==> src/rtl/sched_pkg.sv <==
// Shared definitions for the per-packet decision-phase scheduler.
package sched_pkg;

  localparam int unsigned SEL_WIDTH  = 4;
  localparam int unsigned NUM_PHASES = 9;

  // Phase indices double as the memory mux select values.
  typedef enum logic [SEL_WIDTH-1:0] {
    PH_LEARN_COSTS         = 4'd0,
    PH_AM_I_SINK           = 4'd1,
    PH_AM_I_FORWARDING     = 4'd2,
    PH_FIX_SINK_LIST       = 4'd3,
    PH_NEIGHBOR_SINK_OTHER = 4'd4,
    PH_FIND_MY_BEST        = 4'd5,
    PH_BETTER_NEIGHBORS    = 4'd6,
    PH_WINNER_POLICY       = 4'd7,
    PH_SELECT_ACTION       = 4'd8
  } phase_id_e;

  typedef enum logic [2:0] {
    ST_IDLE,
    ST_LAUNCH,
    ST_WAIT,
    ST_FINISH,
    ST_ABORT,
    ST_ERROR
  } sched_state_e;

  // A round is in progress in every state except IDLE and ERROR.
  function automatic logic state_is_busy(sched_state_e s);
    return (s == ST_LAUNCH) || (s == ST_WAIT) || (s == ST_FINISH) || (s == ST_ABORT);
  endfunction

endpackage

==> src/rtl/phase_timeout_counter.sv <==
// Per-phase watchdog: counts WAIT cycles of the active phase.
module phase_timeout_counter #(
  parameter int unsigned TIMEOUT_CYCLES = 4096
) (
  input  logic clk_i,
  input  logic rst_ni,
  input  logic clr_i,
  input  logic inc_i,
  output logic tc_o
);
  localparam int unsigned CNT_W = $clog2(TIMEOUT_CYCLES);

  logic [CNT_W-1:0] cnt_q;
  logic [CNT_W-1:0] cnt_d;

  // Clear has priority over increment.
  always_comb begin
    cnt_d = cnt_q;
    if (clr_i) begin
      cnt_d = '0;
    end else if (inc_i) begin
      cnt_d = cnt_q + 1'b1;
    end
  end

  // Counter register.
  always_ff @(posedge clk_i or negedge rst_ni) begin
    if (!rst_ni) begin
      cnt_q <= '0;
    end else begin
      cnt_q <= cnt_d;
    end
  end

  // Flags the cycle whose increment makes the count reach TIMEOUT_CYCLES-1.
  assign tc_o = (cnt_q == CNT_W'(TIMEOUT_CYCLES - 2));

endmodule

==> src/rtl/phase_scheduler.sv <==
// Sequences the decision phases, launching each with a start pulse and
// granting the shared memory port to the active phase.
module phase_scheduler #(
  parameter int unsigned NUM_PHASES     = sched_pkg::NUM_PHASES,
  parameter int unsigned SEL_WIDTH      = sched_pkg::SEL_WIDTH,
  parameter int unsigned TIMEOUT_CYCLES = 4096
) (
  input  logic                  clock,
  input  logic                  nrst,
  input  logic                  en,
  input  logic                  start,
  input  logic [NUM_PHASES-1:0] phase_done,
  input  logic [NUM_PHASES-1:0] phase_abort,
  output logic [NUM_PHASES-1:0] phase_start,
  output logic [SEL_WIDTH-1:0]  addr_select,
  output logic [SEL_WIDTH-1:0]  wr_select,
  output logic                  mem_grant,
  output logic                  busy,
  output logic                  round_done,
  output logic                  round_aborted,
  output logic [SEL_WIDTH-1:0]  abort_phase,
  output logic                  timeout_err,
  output logic [15:0]           round_count
);
  import sched_pkg::*;

  localparam logic [SEL_WIDTH-1:0] LAST_IDX = SEL_WIDTH'(NUM_PHASES - 1);

  sched_state_e          state_q;
  logic [SEL_WIDTH-1:0]  idx_q;
  logic [SEL_WIDTH-1:0]  abort_phase_q;
  logic                  timeout_err_q;
  logic [15:0]           round_count_q;

  logic                  cur_done;
  logic                  cur_abort;
  logic [NUM_PHASES-1:0] idx_onehot;
  logic                  tmo_clr;
  logic                  tmo_inc;
  logic                  tmo_tc;

  // Pick out the done/abort pair of the active phase; other phases are ignored.
  always_comb begin
    cur_done   = 1'b0;
    cur_abort  = 1'b0;
    idx_onehot = '0;
    for (int unsigned i = 0; i < NUM_PHASES; i++) begin
      if (idx_q == SEL_WIDTH'(i)) begin
        cur_done      = phase_done[i];
        cur_abort     = phase_abort[i];
        idx_onehot[i] = 1'b1;
      end
    end
  end

  // Watchdog control: restart on launch, count WAIT cycles without done.
  always_comb begin
    tmo_clr = en && (state_q == ST_LAUNCH);
    tmo_inc = en && (state_q == ST_WAIT) && !cur_done;
  end

  phase_timeout_counter #(
    .TIMEOUT_CYCLES(TIMEOUT_CYCLES)
  ) u_timeout (
    .clk_i (clock),
    .rst_ni(nrst),
    .clr_i (tmo_clr),
    .inc_i (tmo_inc),
    .tc_o  (tmo_tc)
  );

  // Round sequencer; everything freezes while en is low.
  always_ff @(posedge clock or negedge nrst) begin
    if (!nrst) begin
      state_q       <= ST_IDLE;
      idx_q         <= '0;
      abort_phase_q <= '0;
      timeout_err_q <= 1'b0;
      round_count_q <= '0;
    end else if (en) begin
      case (state_q)
        ST_IDLE, ST_ERROR: begin
          if (start) begin
            state_q       <= ST_LAUNCH;
            idx_q         <= '0;
            abort_phase_q <= '0;
            timeout_err_q <= 1'b0;
          end
        end
        ST_LAUNCH: begin
          state_q <= ST_WAIT;
        end
        ST_WAIT: begin
          if (cur_done) begin
            if (cur_abort) begin
              state_q       <= ST_ABORT;
              abort_phase_q <= idx_q;
              round_count_q <= round_count_q + 16'd1;
            end else if (idx_q == LAST_IDX) begin
              state_q       <= ST_FINISH;
              round_count_q <= round_count_q + 16'd1;
            end else begin
              state_q <= ST_LAUNCH;
              idx_q   <= idx_q + 1'b1;
            end
          end else if (tmo_tc) begin
            state_q       <= ST_ERROR;
            timeout_err_q <= 1'b1;
          end
        end
        ST_FINISH, ST_ABORT: begin
          state_q <= ST_IDLE;
          idx_q   <= '0;
        end
        default: begin
          state_q <= ST_IDLE;
          idx_q   <= '0;
        end
      endcase
    end
  end

  // Output decode; pulses are masked while frozen and reappear once en returns.
  always_comb begin
    phase_start   = (en && (state_q == ST_LAUNCH)) ? idx_onehot : '0;
    round_done    = en && (state_q == ST_FINISH);
    round_aborted = en && (state_q == ST_ABORT);
    addr_select   = idx_q;
    wr_select     = idx_q;
    mem_grant     = (state_q == ST_LAUNCH) || (state_q == ST_WAIT);
    busy          = state_is_busy(state_q);
    abort_phase   = abort_phase_q;
    timeout_err   = timeout_err_q;
    round_count   = round_count_q;
  end

endmodule

==> config.mk <==
export PLATFORM = asap7
export DESIGN_NAME = phase_scheduler
export DESIGN_NICKNAME = d
export VERILOG_FILES = /design/src/rtl/sched_pkg.sv /design/src/rtl/phase_timeout_counter.sv /design/src/rtl/phase_scheduler.sv
export SDC_FILE = /design/constraint.sdc
export NUM_CORES = 1
export LEC_CHECK = 0
export ABC_CLOCK_PERIOD_IN_PS = 570
export BUFFER_PORTS_ARGS = -buffer_cell BUFx2_ASAP7_75t_R
export CAP_MARGIN = 20
export CORE_ASPECT_RATIO = 0.75
export CORE_MARGIN = 1.5
export CORE_UTILIZATION = 46
export CORNER = WC
export DETAILED_ROUTE_END_ITERATION = 16
export GPL_ROUTABILITY_DRIVEN = 0
export PLACE_DENSITY = 0.75
export SYNTH_ARGS = -nofsm -noshare
export SYNTH_HDL_FRONTEND = slang
export SYNTH_SLANG_ARGS = --single-unit
==> constraint.sdc <==
# times in ps, capacitances in fF
create_clock -name clock -period 570 [get_ports clock]
set_input_delay 28.5 -clock clock [delete_from_list [all_inputs] [get_ports clock]]
set_output_delay 28.5 -clock clock [all_outputs]
set_load 1 [all_outputs]
After elaboration in Yosys (flattened, before gate mapping)
Index checks and enable logic that the tools add are counted.
{"block": "classes", "addsub": 3, "n_mul": 0, "n_div": 0, "magnitude_cmp": 0, "n_eq_ne": 22, "n_shift": 0, "n_mux": 50, "bitwise_logic": 1, "reduce_logical": 20}
{"operator": "16-bit 2-to-1 mux", "n": 2}
{"operator": "1-bit 2-to-1 mux", "n": 30}
{"operator": "12-bit 2-to-1 mux", "n": 2}
{"operator": "4-bit 2-to-1 mux", "n": 6}
{"operator": "16-bit by 1-bit adder with 16-bit output, second input constant", "n": 1}
{"operator": "4-bit by 3-bit equality test with 1-bit output, second input constant", "n": 4}
{"operator": "2-bit != test, second input constant", "n": 7}
{"operator": "12-bit by 1-bit adder with 12-bit output, second input constant", "n": 1}
{"operator": "12-bit equality test, second input constant", "n": 1}
{"operator": "3-bit 2-to-1 mux", "n": 4}
{"operator": "4-bit one-hot mux with 3 select lines", "n": 1}
{"operator": "5-bit AND reduction", "n": 2}
{"operator": "9-bit 2-to-1 mux", "n": 1}
{"operator": "3-bit one-hot mux with 3 select lines", "n": 1}
{"operator": "4-bit by 2-bit equality test with 1-bit output, second input constant", "n": 2}
{"operator": "4-bit one-hot mux with 2 select lines", "n": 1}
{"operator": "3-bit by 2-bit equality test with 1-bit output, second input constant", "n": 2}
{"operator": "3-bit equality test, second input constant", "n": 2}
{"operator": "6-bit AND reduction", "n": 1}
{"operator": "2-bit nonzero test", "n": 3}
{"operator": "1-bit logical AND", "n": 5}
{"operator": "4-bit by 1-bit adder with 4-bit output, second input constant", "n": 1}
{"operator": "4-bit by 1-bit equality test with 1-bit output, second input constant", "n": 1}
{"operator": "4-bit equality test, second input constant", "n": 1}
{"operator": "other kinds (12)", "n": 14}
{"block": "totals", "regBits": 40, "latchBits": 0, "ram_bits": 0, "mem_bits_ro": 0, "input_bits": 22, "word_cells": 102, "memories": 0}

Longest topological paths before layout
Gate-level depths: netlist (run 1).
{"block": "depth", "word_depth": 14, "mapped_depth": 9}

By module
From an unflattened synthesis (run 1), not the netlist that was laid out.
{"block": "unflattened", "cells_unflattened": 297, "area_unflattened_um2": 40.416}
{"mod": "phase_scheduler", "instances": 1, "cells_per_inst": 239, "area_each_um2": 31.391, "seq_area_each_um2": 10.614}
{"mod": "phase_timeout_counter", "instances": 1, "cells_per_inst": 58, "area_each_um2": 9.025, "seq_area_each_um2": 4.549}

Worst setup path before layout (run 1)
No wires, ideal clock.
{"block": "synth_path", "kind": "reg2reg", "start": "register idx_q[0] (netlist: addr_select[0])", "end": "register round_count_q[9] (netlist: round_count[9])", "setup_time_ps": 37.5, "t_arrival_ps": 481.4, "required_time_ps": 532.5, "path_slack_ps": 51.1, "stages_incl_launch_ff": 9, "n_path_buf": 1, "synth_period_minus_slack_ps": 518.9, "cell_sequence": "DFFASRHQNx1 > AND2x2 > AO22x1 > AO32x1 > AO221x2 > OAI21x1 > BUFx3 > OR4x1 > XNOR2x1"}
{"block": "synth_between", "elab_chain_len": 12, "elab_cells_between_ends": 30, "classes_between": "eq/ne (8); mux (19); reduce/logical (3)"}
{"element": "from (decl)", "line_no": "phase_scheduler.sv:30", "text": "logic [SEL_WIDTH-1:0] idx_q;"}
{"element": "from (signal assigned)", "line_no": "phase_scheduler.sv:104", "text": "idx_q <= idx_q + 1'b1;"}
{"element": "4-bit zero test", "line_no": "phase_scheduler.sv:48", "text": "if (idx_q == SEL_WIDTH'(i)) begin"}
{"element": "1-bit 2-to-1 mux (9 in a row)", "line_no": "phase_scheduler.sv:48"}
{"element": "2-bit nonzero test (no line)"}
{"element": "4-bit AND reduction (no line)"}
{"element": "to (signal assigned)", "line_no": "phase_scheduler.sv:98", "text": "round_count_q <= round_count_q + 16'd1;"}
{"element": "to (signal assigned)", "line_no": "phase_scheduler.sv:101", "text": "round_count_q <= round_count_q + 16'd1;"}
{"element": "to (decl)", "line_no": "phase_scheduler.sv:33", "text": "logic [15:0] round_count_q;"}
Parallel ways exist; a longest one is shown, timed or not.
A chain may end at the register's enable or synchronous reset.

Worst setup path in the final report (run 1)
{"block": "layout_path", "start": "register idx_q[1] (netlist: addr_select[1])", "end": "register round_count_q[2] (netlist: round_count[2])"}
Same word-level chain as after synthesis.

==> flow_metrics.py, run 1 <==
metrics = {
    "outcome": {
        "status": "completed",
    },
    "sta": {
        "rsz0062_at_grt": "false",
        "setup_viol": 0,
        "setup_ws_ps": 23.07,
        "fmax_mhz": 1828,
        "fin_crit_ps": 546.9,
        "hold_ws_ps": 11.75,
        "fin_skew_ps": 5.855,
        "worst_pin_slew_ps": 150.8,
        "hold_viol": 0,
        "drv_slew": 0,
        "finalCritPeriodShare_pct": 95.95,
        "slew_headroom_pct": 52.88,
    },
    "worst_setup_path": {
        "r2r_cells": 8,
        "arrival_ps": 602,
        "reg2reg_setup_slack_ps": 23,
        "r2r-start": "addr_select[1]",
        "critical_path_required_ps": 625,
        "end_kind": "register",
        "rr_endpoint": "round_count[2]",
        "critPathMaxFanout": 18,
        "setup.worst_path.start_class": "register",
        "crit_type": "register to register",
        "crit_start": "addr_select[1]",
        "crit_end": "round_count[2]",
    },
    "drt": {
        "vias": 3160,
        "viasPerCell": 6.915,
        "drt_first_pass_iters": 4,
        "m4WireLength_um": 86,
        "totalWireLength_um": 844,
        "wl_m2_um": 309,
        "avgRoutedWirePerCell_um": 1.847,
        "drt_iter0_drc": 66,
        "drc_errors": 0,
        "ant_nets": 0,
        "m3_length_um": 401,
    },
    "grt": {
        "grt_max_degree": 23,
        "grt.overflow.total": 0,
        "grt_pass1_vias": 2911,
        "grt_use_total_pct": 6.746,
        "grt_pass1_wl_um": 1386,
    },
    "flow_run": {
        "maxCapViolCount": 0,
    },
    "yosys": {
        "synth_cell_types": 41,
        "ys_seq_elements": 40,
        "synth-compound-area-share_pct": 19.02,
        "netlist_area_um2": 40.78,
        "synth-simple-area-share_pct": 25.71,
        "synth_comb_area_leader": "simple AND/OR/NAND/NOR gates",
        "yosysWarnings": 1,
        "synth.avg_cell_area_um2": 0.1387,
        "synth_xor_area_share_pct": 9.117,
        "synth_fa_ha_area_share_pct": 0,
        "async_reset_ff_share_pct": 100.0,
        "synth_ff_type": "DFFASRHQNx1",
        "ys_seq_area_share_pct": 37.18,
        "syn_inst": 294,
    },
    "power": {
        "peakVddDrop_uv": 2599,
        "leakage_nw": 568.2,
        "power.density_mw_per_mm2": 5252,
    },
    "floorplanning": {
        "die_x_um": 13.87,
        "dieArea_um2": 154.7,
        "fp.dieH_um": 11.15,
        "std_cell_rows": 29,
        "io_pins": 64,
        "initial_core_util_pct": 47.98,
        "fp.coreArea_um2": 84.99,
    },
    "cells_and_area": {
        "final_cell_mix": "BUFx2 (73), DFFASRHQNx1 (40), TIEHIx1 (40), INVx1 (35), AND2x2 (25)",
        "drive_above_1_share_pct": 37.59,
        "synthToLayoutAreaGrowth_pct": 19.81,
        "mostFrequentLayoutCell": "BUFx2",
        "fin_nets": 420,
        "diodes": 0,
    },
    "clocking": {
        "cts_sinks": 40,
        "cts_tree": "built",
        "htree_levels": 2,
        "path_clk_slew_ps": 37,
        "cts_resized": 0,
        "ctsLongestPathBuffers": 2,
        "clk_latency_ps": 82,
        "cts_buffers": 5,
        "root_buffer": "BUFx4",
    },
    "placed_design": {
        "dp_hpwl_um": 663,
        "pre_cts_ws_ps": -8.772,
        "portBuffers": 63,
    },
    "worst_hold_path": {
        "hold_class": "input port to asynchronous set/reset pin",
    },
}
-- worst max-delay path, cell delays in order (launching register included) --
cell and delay [ps]:
DFFASRHQNx1 97, BUFx2 61, INVx3 36, AND5x1 64, AO21x1 34, OAI22x1 48, AND2x4 65, OR4x1 65
XNOR2x2 45
-- routing by layer --
| layer | GRT usage (%) | part of all wire, % | vias up |
|---|---|---|---|
| M3 | 13.01 | 48 | 223 |
| M7 | 0 | 0 | - |
| M2 | 15.28 | 37 | 1706 |
| M1 | - | - | 1167 |
| M4 | 2.281 | 10 | 64 |
| M5 | 2.370 | 5.6 | 0 |
| M6 | 0 | 0 | 0 |
-- power by group --
group          internal, mW  switching [mW]  total (mW)
logic                0.0634          0.0673       0.131
registers            0.0667          0.0155      0.0823
clock network        0.0222          0.0210      0.0432
-- layout make-up --
class / instances / area [um^2]
fillers: 463 / 36.13
repair buffers: 75 / 5.584
tie cells: 40 / 1.750
flip-flops and latches: 40 / 15.16
clock inverters: 1 / 0.07290
inverters: 38 / 1.779
well taps: 58 / 1.691
clock buffers: 7 / 0.8602
multi-input cells: 198 / 21.96
-- Yosys cell counts (2+ instances only) --
cell | count | area, um^2
AND2x2 | 25 | 2.187
AND3x1 | 18 | 1.575
AND4x1 | 3 | 0.3062
AND5x1 | 4 | 0.4666
AO211x2 | 2 | 0.4666
AO21x1 | 15 | 1.312
AO22x1 | 2 | 0.2624
AO32x1 | 3 | 0.3499
AOI21x1 | 3 | 0.3499
AOI221x1 | 2 | 0.4082
BUFx12f | 2 | 0.5249
BUFx2 | 8 | 0.5832
BUFx3 | 5 | 0.4374
BUFx6f | 2 | 0.2916
DFFASRHQNx1 | 40 | 15.16
INVx1 | 35 | 1.531
INVx4 | 2 | 0.1750
NAND2x1 | 8 | 0.6998
NOR2x1 | 3 | 0.2624
OA21x2 | 14 | 1.429
OAI21x1 | 16 | 1.866
OAI22x1 | 2 | 0.2916
OR2x2 | 5 | 0.4374
OR3x1 | 17 | 1.487
OR4x1 | 20 | 2.041
OR5x1 | 4 | 0.4666
XNOR2x1 | 13 | 2.274
XNOR2x2 | 8 | 1.283
-- how the worst min path moves through the flow --
| stage | endpoint | slack, ps | cells after the start |
|---|---|---|---|
| final | state_q[2] | 12 | 3 |
| after global routing | round_count[5] | 16 | 3 |
| after CTS | round_count[3] | 15 | 3 |
| after detailed placement | round_count[2] | 64 | 1 |
| after global placement | round_count[2] | 64 | 1 |
| after floorplan | abort_phase[0] | 0.3 | 0 |
-- cells by family after synthesis --
| family | Yosys count |
|---|---|
| other | 1 |
| DFF | 40 |
| AOI/OAI and AO/OA | 65 |
| buffers and inverters | 55 |
| and+or+nand+nor | 111 |
| xor gates and xnor gates | 22 |
-- metrics by stage --
stage / power, mW / util [%] / instance area (um^2) / cells / TNS [ps]
4_1_cts: 0.2573 / 57.49 / 48.86 / 457 / 0
3_3_place_gp: 0.2121 / 55.96 / 47.56 / 445 / -2.013
3_5_place_dp: 0.2132 / 55.96 / 47.56 / 445 / -32.58
2_1_floorplan: 0.1950 / - / 42.49 / 333 / 0
5_1_grt: 0.2673 / 57.49 / 48.86 / 457 / 0
6_report: 0.2566 / 57.49 / 48.86 / 457 / 0
-- registers in the layout (all words and copies together) (netlist names) --
name             count
addr_select          4
timeout_err          1
state_q              3
abort_phase          4
round_count         16
u_timeout.cnt_q     12
-- timing repair --
| item | in CTS | in global routing |
|---|---|---|
| hold buffers | 2 | 0 |
| setup buffers | 2 | 0 |
| endpoints found under the setup margin | 4 | 0 |
| endpoints found under the hold margin | 22 | 0 |
No activity file was read; power rests on OpenSTA's default activity.
==> run 2: changes to the inputs <==
--- a/config.mk
+++ b/config.mk
@@ -14,7 +14,8 @@
 export CORNER = WC
 export DETAILED_ROUTE_END_ITERATION = 16
 export GPL_ROUTABILITY_DRIVEN = 0
-export PLACE_DENSITY = 0.75
+export PLACE_DENSITY_LB_ADDON = 0.25
+export SKIP_LAST_GASP = 1
 export SYNTH_ARGS = -nofsm -noshare
 export SYNTH_HDL_FRONTEND = slang
 export SYNTH_SLANG_ARGS = --single-unit
==> flow_metrics.py, run 2 (synthesis gave the netlist of run 1 again) <==
metrics = {
    "drt": {
        "m3_length_um": 377,
        "wl_m2_um": 336,
        "top_layer": "M5",
        "totalWireLength_um": 847,
        "drc_errors": 0,
        "vias": 3188,
        "m4WireLength_um": 95,
        "ant_nets": 0,
        "drt_iter0_drc": 98,
        "avgRoutedWirePerCell_um": 1.841,
        "viasPerCell": 6.930,
        "drt_first_pass_iters": 3,
    },
    "sta": {
        "hold_viol": 0,
        "fin_crit_ps": 542.7,
        "finalCritPeriodShare_pct": 95.21,
        "setup_viol": 0,
        "rsz0062_at_grt": "false",
        "fin_skew_ps": 6.927,
        "fmax_mhz": 1843,
        "drv_slew": 0,
        "slew_headroom_pct": 51.46,
        "worst_pin_slew_ps": 155.3,
        "finalSetupTns_ps": 0,
    },
    "clocking": {
        "cts_tree": "built",
        "ctsLongestPathBuffers": 2,
        "cts_sinks": 40,
        "path_clk_slew_ps": 40,
        "cts_buffers": 5,
        "clk_latency_ps": 83,
        "htree_levels": 2,
        "root_buffer": "BUFx4",
    },
    "cells_and_area": {
        "fin_nets": 423,
        "final_cell_mix": "BUFx2 (73), DFFASRHQNx1 (40), TIEHIx1 (40), INVx1 (35), AND2x2 (25)",
        "drive_above_1_share_pct": 38.06,
        "instances_no_fill": 460,
        "multi_input_area_um2": 21.96,
        "area.sequential_um2": 15.16,
        "fillers": 497,
        "mostFrequentLayoutCell": "BUFx2",
        "diodes": 0,
        "largest_reg_flops": 16,
        "synthToLayoutAreaGrowth_pct": 20.13,
    },
    "worst_setup_path": {
        "critPathMaxFanout": 16,
        "r2r_cells": 9,
        "r2r-start": "addr_select[0]",
        "critical_path_required_ps": 625,
        "setup.worst_path.start_class": "register",
        "crit_type": "register to register",
        "end_kind": "register",
        "reg2reg_setup_slack_ps": 27,
        "arrival_ps": 598,
        "crit_start": "addr_select[0]",
        "rr_endpoint": "round_count[3]",
    },
    "grt": {
        "grt_use_total_pct": 6.565,
        "grt_pass1_vias": 2824,
        "grt.overflow.total": 0,
        "grt_pass1_wl_um": 1357,
        "grt_max_degree": 24,
    },
    "floorplanning": {
        "io_pins": 64,
        "dieArea_um2": 154.7,
        "std_cell_rows": 29,
        "fp.dieH_um": 11.15,
        "die_x_um": 13.87,
        "initial_core_util_pct": 47.98,
        "fp.coreArea_um2": 84.99,
    },
    "power": {
        "intPower_mw": 0.1492,
        "combPwrFrac_pct": 51.6,
        "power.density_mw_per_mm2": 5228,
        "switching_power_mw": 0.1063,
        "peakVddDrop_uv": 2414,
        "p_sw_share_pct": 41.50,
        "clkPwrFrac_pct": 16.2,
        "pwr-share-seq_pct": 32.2,
        "leakage_nw": 571.2,
    },
    "worst_hold_path": {
        "hold_class": "input port to asynchronous set/reset pin",
    },
    "placed_design": {
        "dp_hpwl_um": 660.2,
        "place_inst": 448,
        "portBuffers": 63,
    },
    "outcome": {
        "status": "completed",
    },
    "flow_run": {
        "maxCapViolCount": 0,
    },
}
run 2: layout make-up:
type	count	area share [%]
clock buffers	6	1.399
clock inverters	2	0.3571
inverters	38	3.631
multi-input cells	198	44.82
flip-flops and latches	40	30.95
well taps	58	3.452
tie cells	40	3.571
repair buffers	78	11.82
run 2: metal layers:
| layer | GRT usage [%] | vias to the layer above |
|---|---|---|
| M1 | - | 1176 |
| M2 | 16.22 | 1724 |
| M3 | 11.76 | 237 |
| M4 | 2.535 | 51 |
| M5 | 1.624 | 0 |
| M6 | 0 | 0 |
| M7 | 0 | - |
run 2: what timing repair did:
item                                   4_1_cts  5_1_grt
hold buffers                                 2        0
gates resized for setup                      0        0
setup endpoints to repair                    0        1
endpoints found under the hold margin       17        0
setup buffers                                0        2
run 2: critical path, cell delays in order (launching register included):
cell         delay (ps)
DFFASRHQNx1         101
BUFx5                57
AND2x2               46
AO22x1               41
AO32x1               46
AO221x2              64
OAI21x1              23
BUFx3                49
OR5x1                51
XNOR2x1              34
run 2: stage by stage:
stage	cell area, um^2	hold slack (ps)	total power [mW]	util (%)	setup WS [ps]
final	48.99	0.1353	0.2561	57.64	27.32
after global routing	48.99	4.133	0.2672	57.64	10.85
after CTS	48.81	2.314	0.2564	57.44	18.42
after detailed placement	47.81	52.29	0.2149	56.25	25.77
after global placement	47.81	52.53	0.2139	56.25	35.04
after floorplan	42.49	0.2522	0.1950	-	51.08
run 2: power groups by stage:
| stage | Clock (mW) | Combinational (mW) | Sequential, mW |
|---|---|---|---|
| 3_5_place_dp | 0 | 0.131 | 0.0842 |
| 2_1_floorplan | 0 | 0.111 | 0.0836 |
| 5_1_grt | 0.0444 | 0.139 | 0.0838 |
| 4_1_cts | 0.0422 | 0.132 | 0.0827 |
| 3_3_place_gp | 0 | 0.130 | 0.0837 |
| 6_report | 0.0414 | 0.132 | 0.0824 |
run 2: worst max path at each step:
| stage | to | slack, ps | depth (start not counted) |
|---|---|---|---|
| 6_report | round_count[3] | 27 | 9 |
| 5_1_grt | round_count[13] | 11 | 9 |
| 4_1_cts | u_timeout.cnt_q[0] | 18 | 8 |
| 3_5_place_dp | u_timeout.cnt_q[0] | 26 | 8 |
| 3_3_place_gp | u_timeout.cnt_q[0] | 35 | 8 |
| 2_1_floorplan | round_count[9] | 51 | 8 |
==> run 3: changes to the inputs <==
--- a/config.mk
+++ b/config.mk
@@ -5,15 +5,17 @@
 export SDC_FILE = /design/constraint.sdc
 export NUM_CORES = 1
 export LEC_CHECK = 0
+export ABC_AREA = 1
 export ABC_CLOCK_PERIOD_IN_PS = 570
-export BUFFER_PORTS_ARGS = -buffer_cell BUFx2_ASAP7_75t_R
 export CAP_MARGIN = 20
 export CORE_ASPECT_RATIO = 0.75
 export CORE_MARGIN = 1.5
 export CORE_UTILIZATION = 46
 export CORNER = WC
 export DETAILED_ROUTE_END_ITERATION = 16
+export DONT_BUFFER_PORTS = 1
 export GPL_ROUTABILITY_DRIVEN = 0
+export HOLD_SLACK_MARGIN = 12.0
 export PLACE_DENSITY_LB_ADDON = 0.25
 export SKIP_LAST_GASP = 1
 export SYNTH_ARGS = -nofsm -noshare
==> flow_metrics.py, run 3 <==
metrics = {
    "cells_and_area": {
        "fin_nets": 444,
        "drive_above_1_share_pct": 25.06,
        "mostFrequentLayoutCell": "INVx1",
        "fin_util_pct": 53.76,
        "diodes": 0,
        "largest_reg_flops": 16,
        "final_cell_mix": "INVx1 (60), OAI21x1 (57), DFFASRHQNx1 (40), TIEHIx1 (40), NAND2x1 (37)",
        "finalInstanceArea_um2": 51.76,
        "synthToLayoutAreaGrowth_pct": 12.38,
    },
    "sta": {
        "fin_crit_ps": 552.4,
        "drv_slew": 0,
        "finalCritPeriodShare_pct": 96.91,
        "worst_pin_slew_ps": 141.2,
        "hold_viol": 0,
        "finalSetupTns_ps": 0,
        "setup_ws_ps": 17.58,
        "fin_skew_ps": 4.473,
        "setup_viol": 0,
        "slew_headroom_pct": 55.89,
        "fmax_mhz": 1810,
    },
    "clocking": {
        "path_clk_slew_ps": 36,
        "ctsLongestPathBuffers": 2,
        "cts_sinks": 40,
        "htree_levels": 2,
        "root_buffer": "BUFx4",
        "cts_buffers": 5,
        "clk_latency_ps": 81,
        "cts_tree": "built",
    },
    "drt": {
        "drt_iter0_drc": 60,
        "ant_nets": 0,
        "vias": 3125,
        "totalWireLength_um": 891,
        "avgRoutedWirePerCell_um": 1.837,
        "drc_errors": 0,
        "drt_first_pass_iters": 4,
        "viasPerCell": 6.443,
    },
    "placed_design": {
        "pre_cts_ws_ps": -14.70,
        "portBuffers": 0,
        "place_area_um2": 48.99,
        "dp_hpwl_um": 709.7,
    },
    "floorplanning": {
        "fp.coreArea_um2": 96.27,
        "fp.dieH_um": 11.67,
        "io_pins": 64,
        "initial_core_util_pct": 47.84,
        "std_cell_rows": 31,
        "dieArea_um2": 169.8,
        "die_x_um": 14.55,
    },
    "worst_hold_path": {
        "hold_depth": 4,
        "min_to": "timeout_err",
        "hp-start": "phase_done[7]",
        "hold_class": "input port to register",
    },
    "worst_setup_path": {
        "r2r_cells": 12,
        "critical_path_required_ps": 624,
        "reg2reg_setup_slack_ps": 18,
        "crit_type": "register to register",
        "rr_endpoint": "round_count[2]",
        "setup.worst_path.start_class": "register",
        "end_kind": "register",
        "r2r-start": "addr_select[0]",
        "arrival_ps": 607,
        "critPathMaxFanout": 9,
    },
    "power": {
        "total_power_mw": 0.2748,
        "power.density_mw_per_mm2": 5309,
        "peakVddDrop_uv": 1635,
        "leakage_nw": 580.6,
    },
    "yosys": {
        "synth_cell_types": 32,
        "ys_seq_area_share_pct": 32.92,
        "syn_inst": 359,
        "netlist_area_um2": 46.06,
        "async_reset_ff_share_pct": 100.0,
        "post-synth-top-area-cell": "DFFASRHQNx1",
        "ys_seq_elements": 40,
        "ys_top_cells_by_area": "DFFASRHQNx1 (33%), OAI21x1 (14%), NAND2x1 (7.0%)",
        "synth.avg_cell_area_um2": 0.1283,
        "synth_ff_type": "DFFASRHQNx1",
        "yosysMostFrequentCell": "INVx1",
        "ys_top_cells_by_count": "INVx1 (60), OAI21x1 (57), DFFASRHQNx1 (40)",
        "yosysWarnings": 1,
        "synth_top_area_share_pct": 32.92,
    },
    "flow_run": {
        "maxCapViolCount": 0,
    },
    "grt": {
        "grt_pass1_vias": 2874,
        "grt.overflow.total": 0,
        "grt_pass1_wl_um": 1443,
        "grt_max_degree": 41,
        "grt_use_total_pct": 6.608,
    },
    "outcome": {
        "status": "completed",
    },
}
==> run 3: changes by cell type after synthesis, moves of 10 or more <==
| cell | previous run | this run |
|---|---|---|
| NAND3x1 | 0 | 10 |
| XOR2x2 | 1 | 14 |
| INVx1 | 35 | 60 |
| OAI21x1 | 16 | 57 |
| NAND2x1 | 8 | 37 |
| OR4x1 | 20 | 2 |
| XNOR2x1 | 13 | 0 |
| OR3x1 | 17 | 2 |
| NOR2x1 | 3 | 17 |
==> run 3: report_power, final <==
group	switching [mW]	leakage (nW)	total, mW	internal [mW]
combinational	0.0940	489	0.151	0.0561
sequential	0.0167	76.8	0.0823	0.0656
clock	0.0218	14.5	0.0419	0.0201
==> run 3: worst max-delay path: stages, from the launching register on <==
cell,delay [ps]
DFFASRHQNx1,119
BUFx3,48
AND2x2,40
AND2x2,42
AOI21x1,23
AOI21x1,20
OAI21x1,29
NAND2x1,32
OAI21x1,35
NOR2x2,46
BUFx2,43
AND2x4,29
NOR2x2,15
==> run 3: what timing repair did <==
action	in CTS	in global routing
gates cloned	0	0
endpoints found under the hold margin	51	0
setup buffers	1	9
hold buffers	12	0
setup endpoints to repair	10	11
pin swaps	0	2
==> run 3: worst max-delay path by stage <==
stage	end	slack (ps)	start	cells after the start
after detailed placement	round_count[3]	-15	addr_select[0]	11
after global routing	round_count[5]	-1	addr_select[3]	12
final	round_count[2]	18	addr_select[0]	12
after global placement	round_count[15]	-7	addr_select[0]	11
after CTS	round_count[15]	7	addr_select[3]	11
after floorplan	round_count[5]	56	addr_select[0]	11
==> run 3: layer usage <==
layer	wire, um	GRT usage (%)
M7	0	0
M6	0	0
M5	48	2.176
M4	83	2.960
M3	395	11.92
M2	363	15.41
==> run 3: logic make-up (layout without fill, tap and decap cells) <==
| logic type | count (synthesis) | count (layout) | share of synthesized area [%] |
|---|---|---|---|
| flip-flops | 40 | 40 | 32.92 |
| buffers and inverters | 80 | 105 | 9.370 |
| AO/OA/AOI/OAI | 85 | 85 | 21.24 |
| AND/OR/NAND/NOR | 135 | 135 | 30.07 |
| XOR/XNOR | 18 | 18 | 6.299 |
| other | 1 | 40 | 0.09497 |
==> run 3: layout make-up <==
| cell class | count | area [um^2] |
|---|---|---|
| Timing Repair Buffer | 32 | 2.624 |
| Tap cell | 62 | 1.808 |
| Inverter | 65 | 3.018 |
| Sequential cell | 40 | 15.16 |
| Clock buffer | 7 | 0.7873 |
| Fill cell | 526 | 44.51 |
| Clock inverter | 1 | 0.07290 |
| Tie cell | 40 | 1.750 |
| Multi-Input combinational cell | 238 | 26.54 |
==> run 3: stage by stage <==
step / instances / hold slack [ps]
4_1_cts: 476 / 15.78
6_report: 485 / 18.09
5_1_grt: 485 / 17.04
3_3_place_gp: 455 / 2.147
3_5_place_dp: 455 / 2.035
2_1_floorplan: 398 / 0.2522
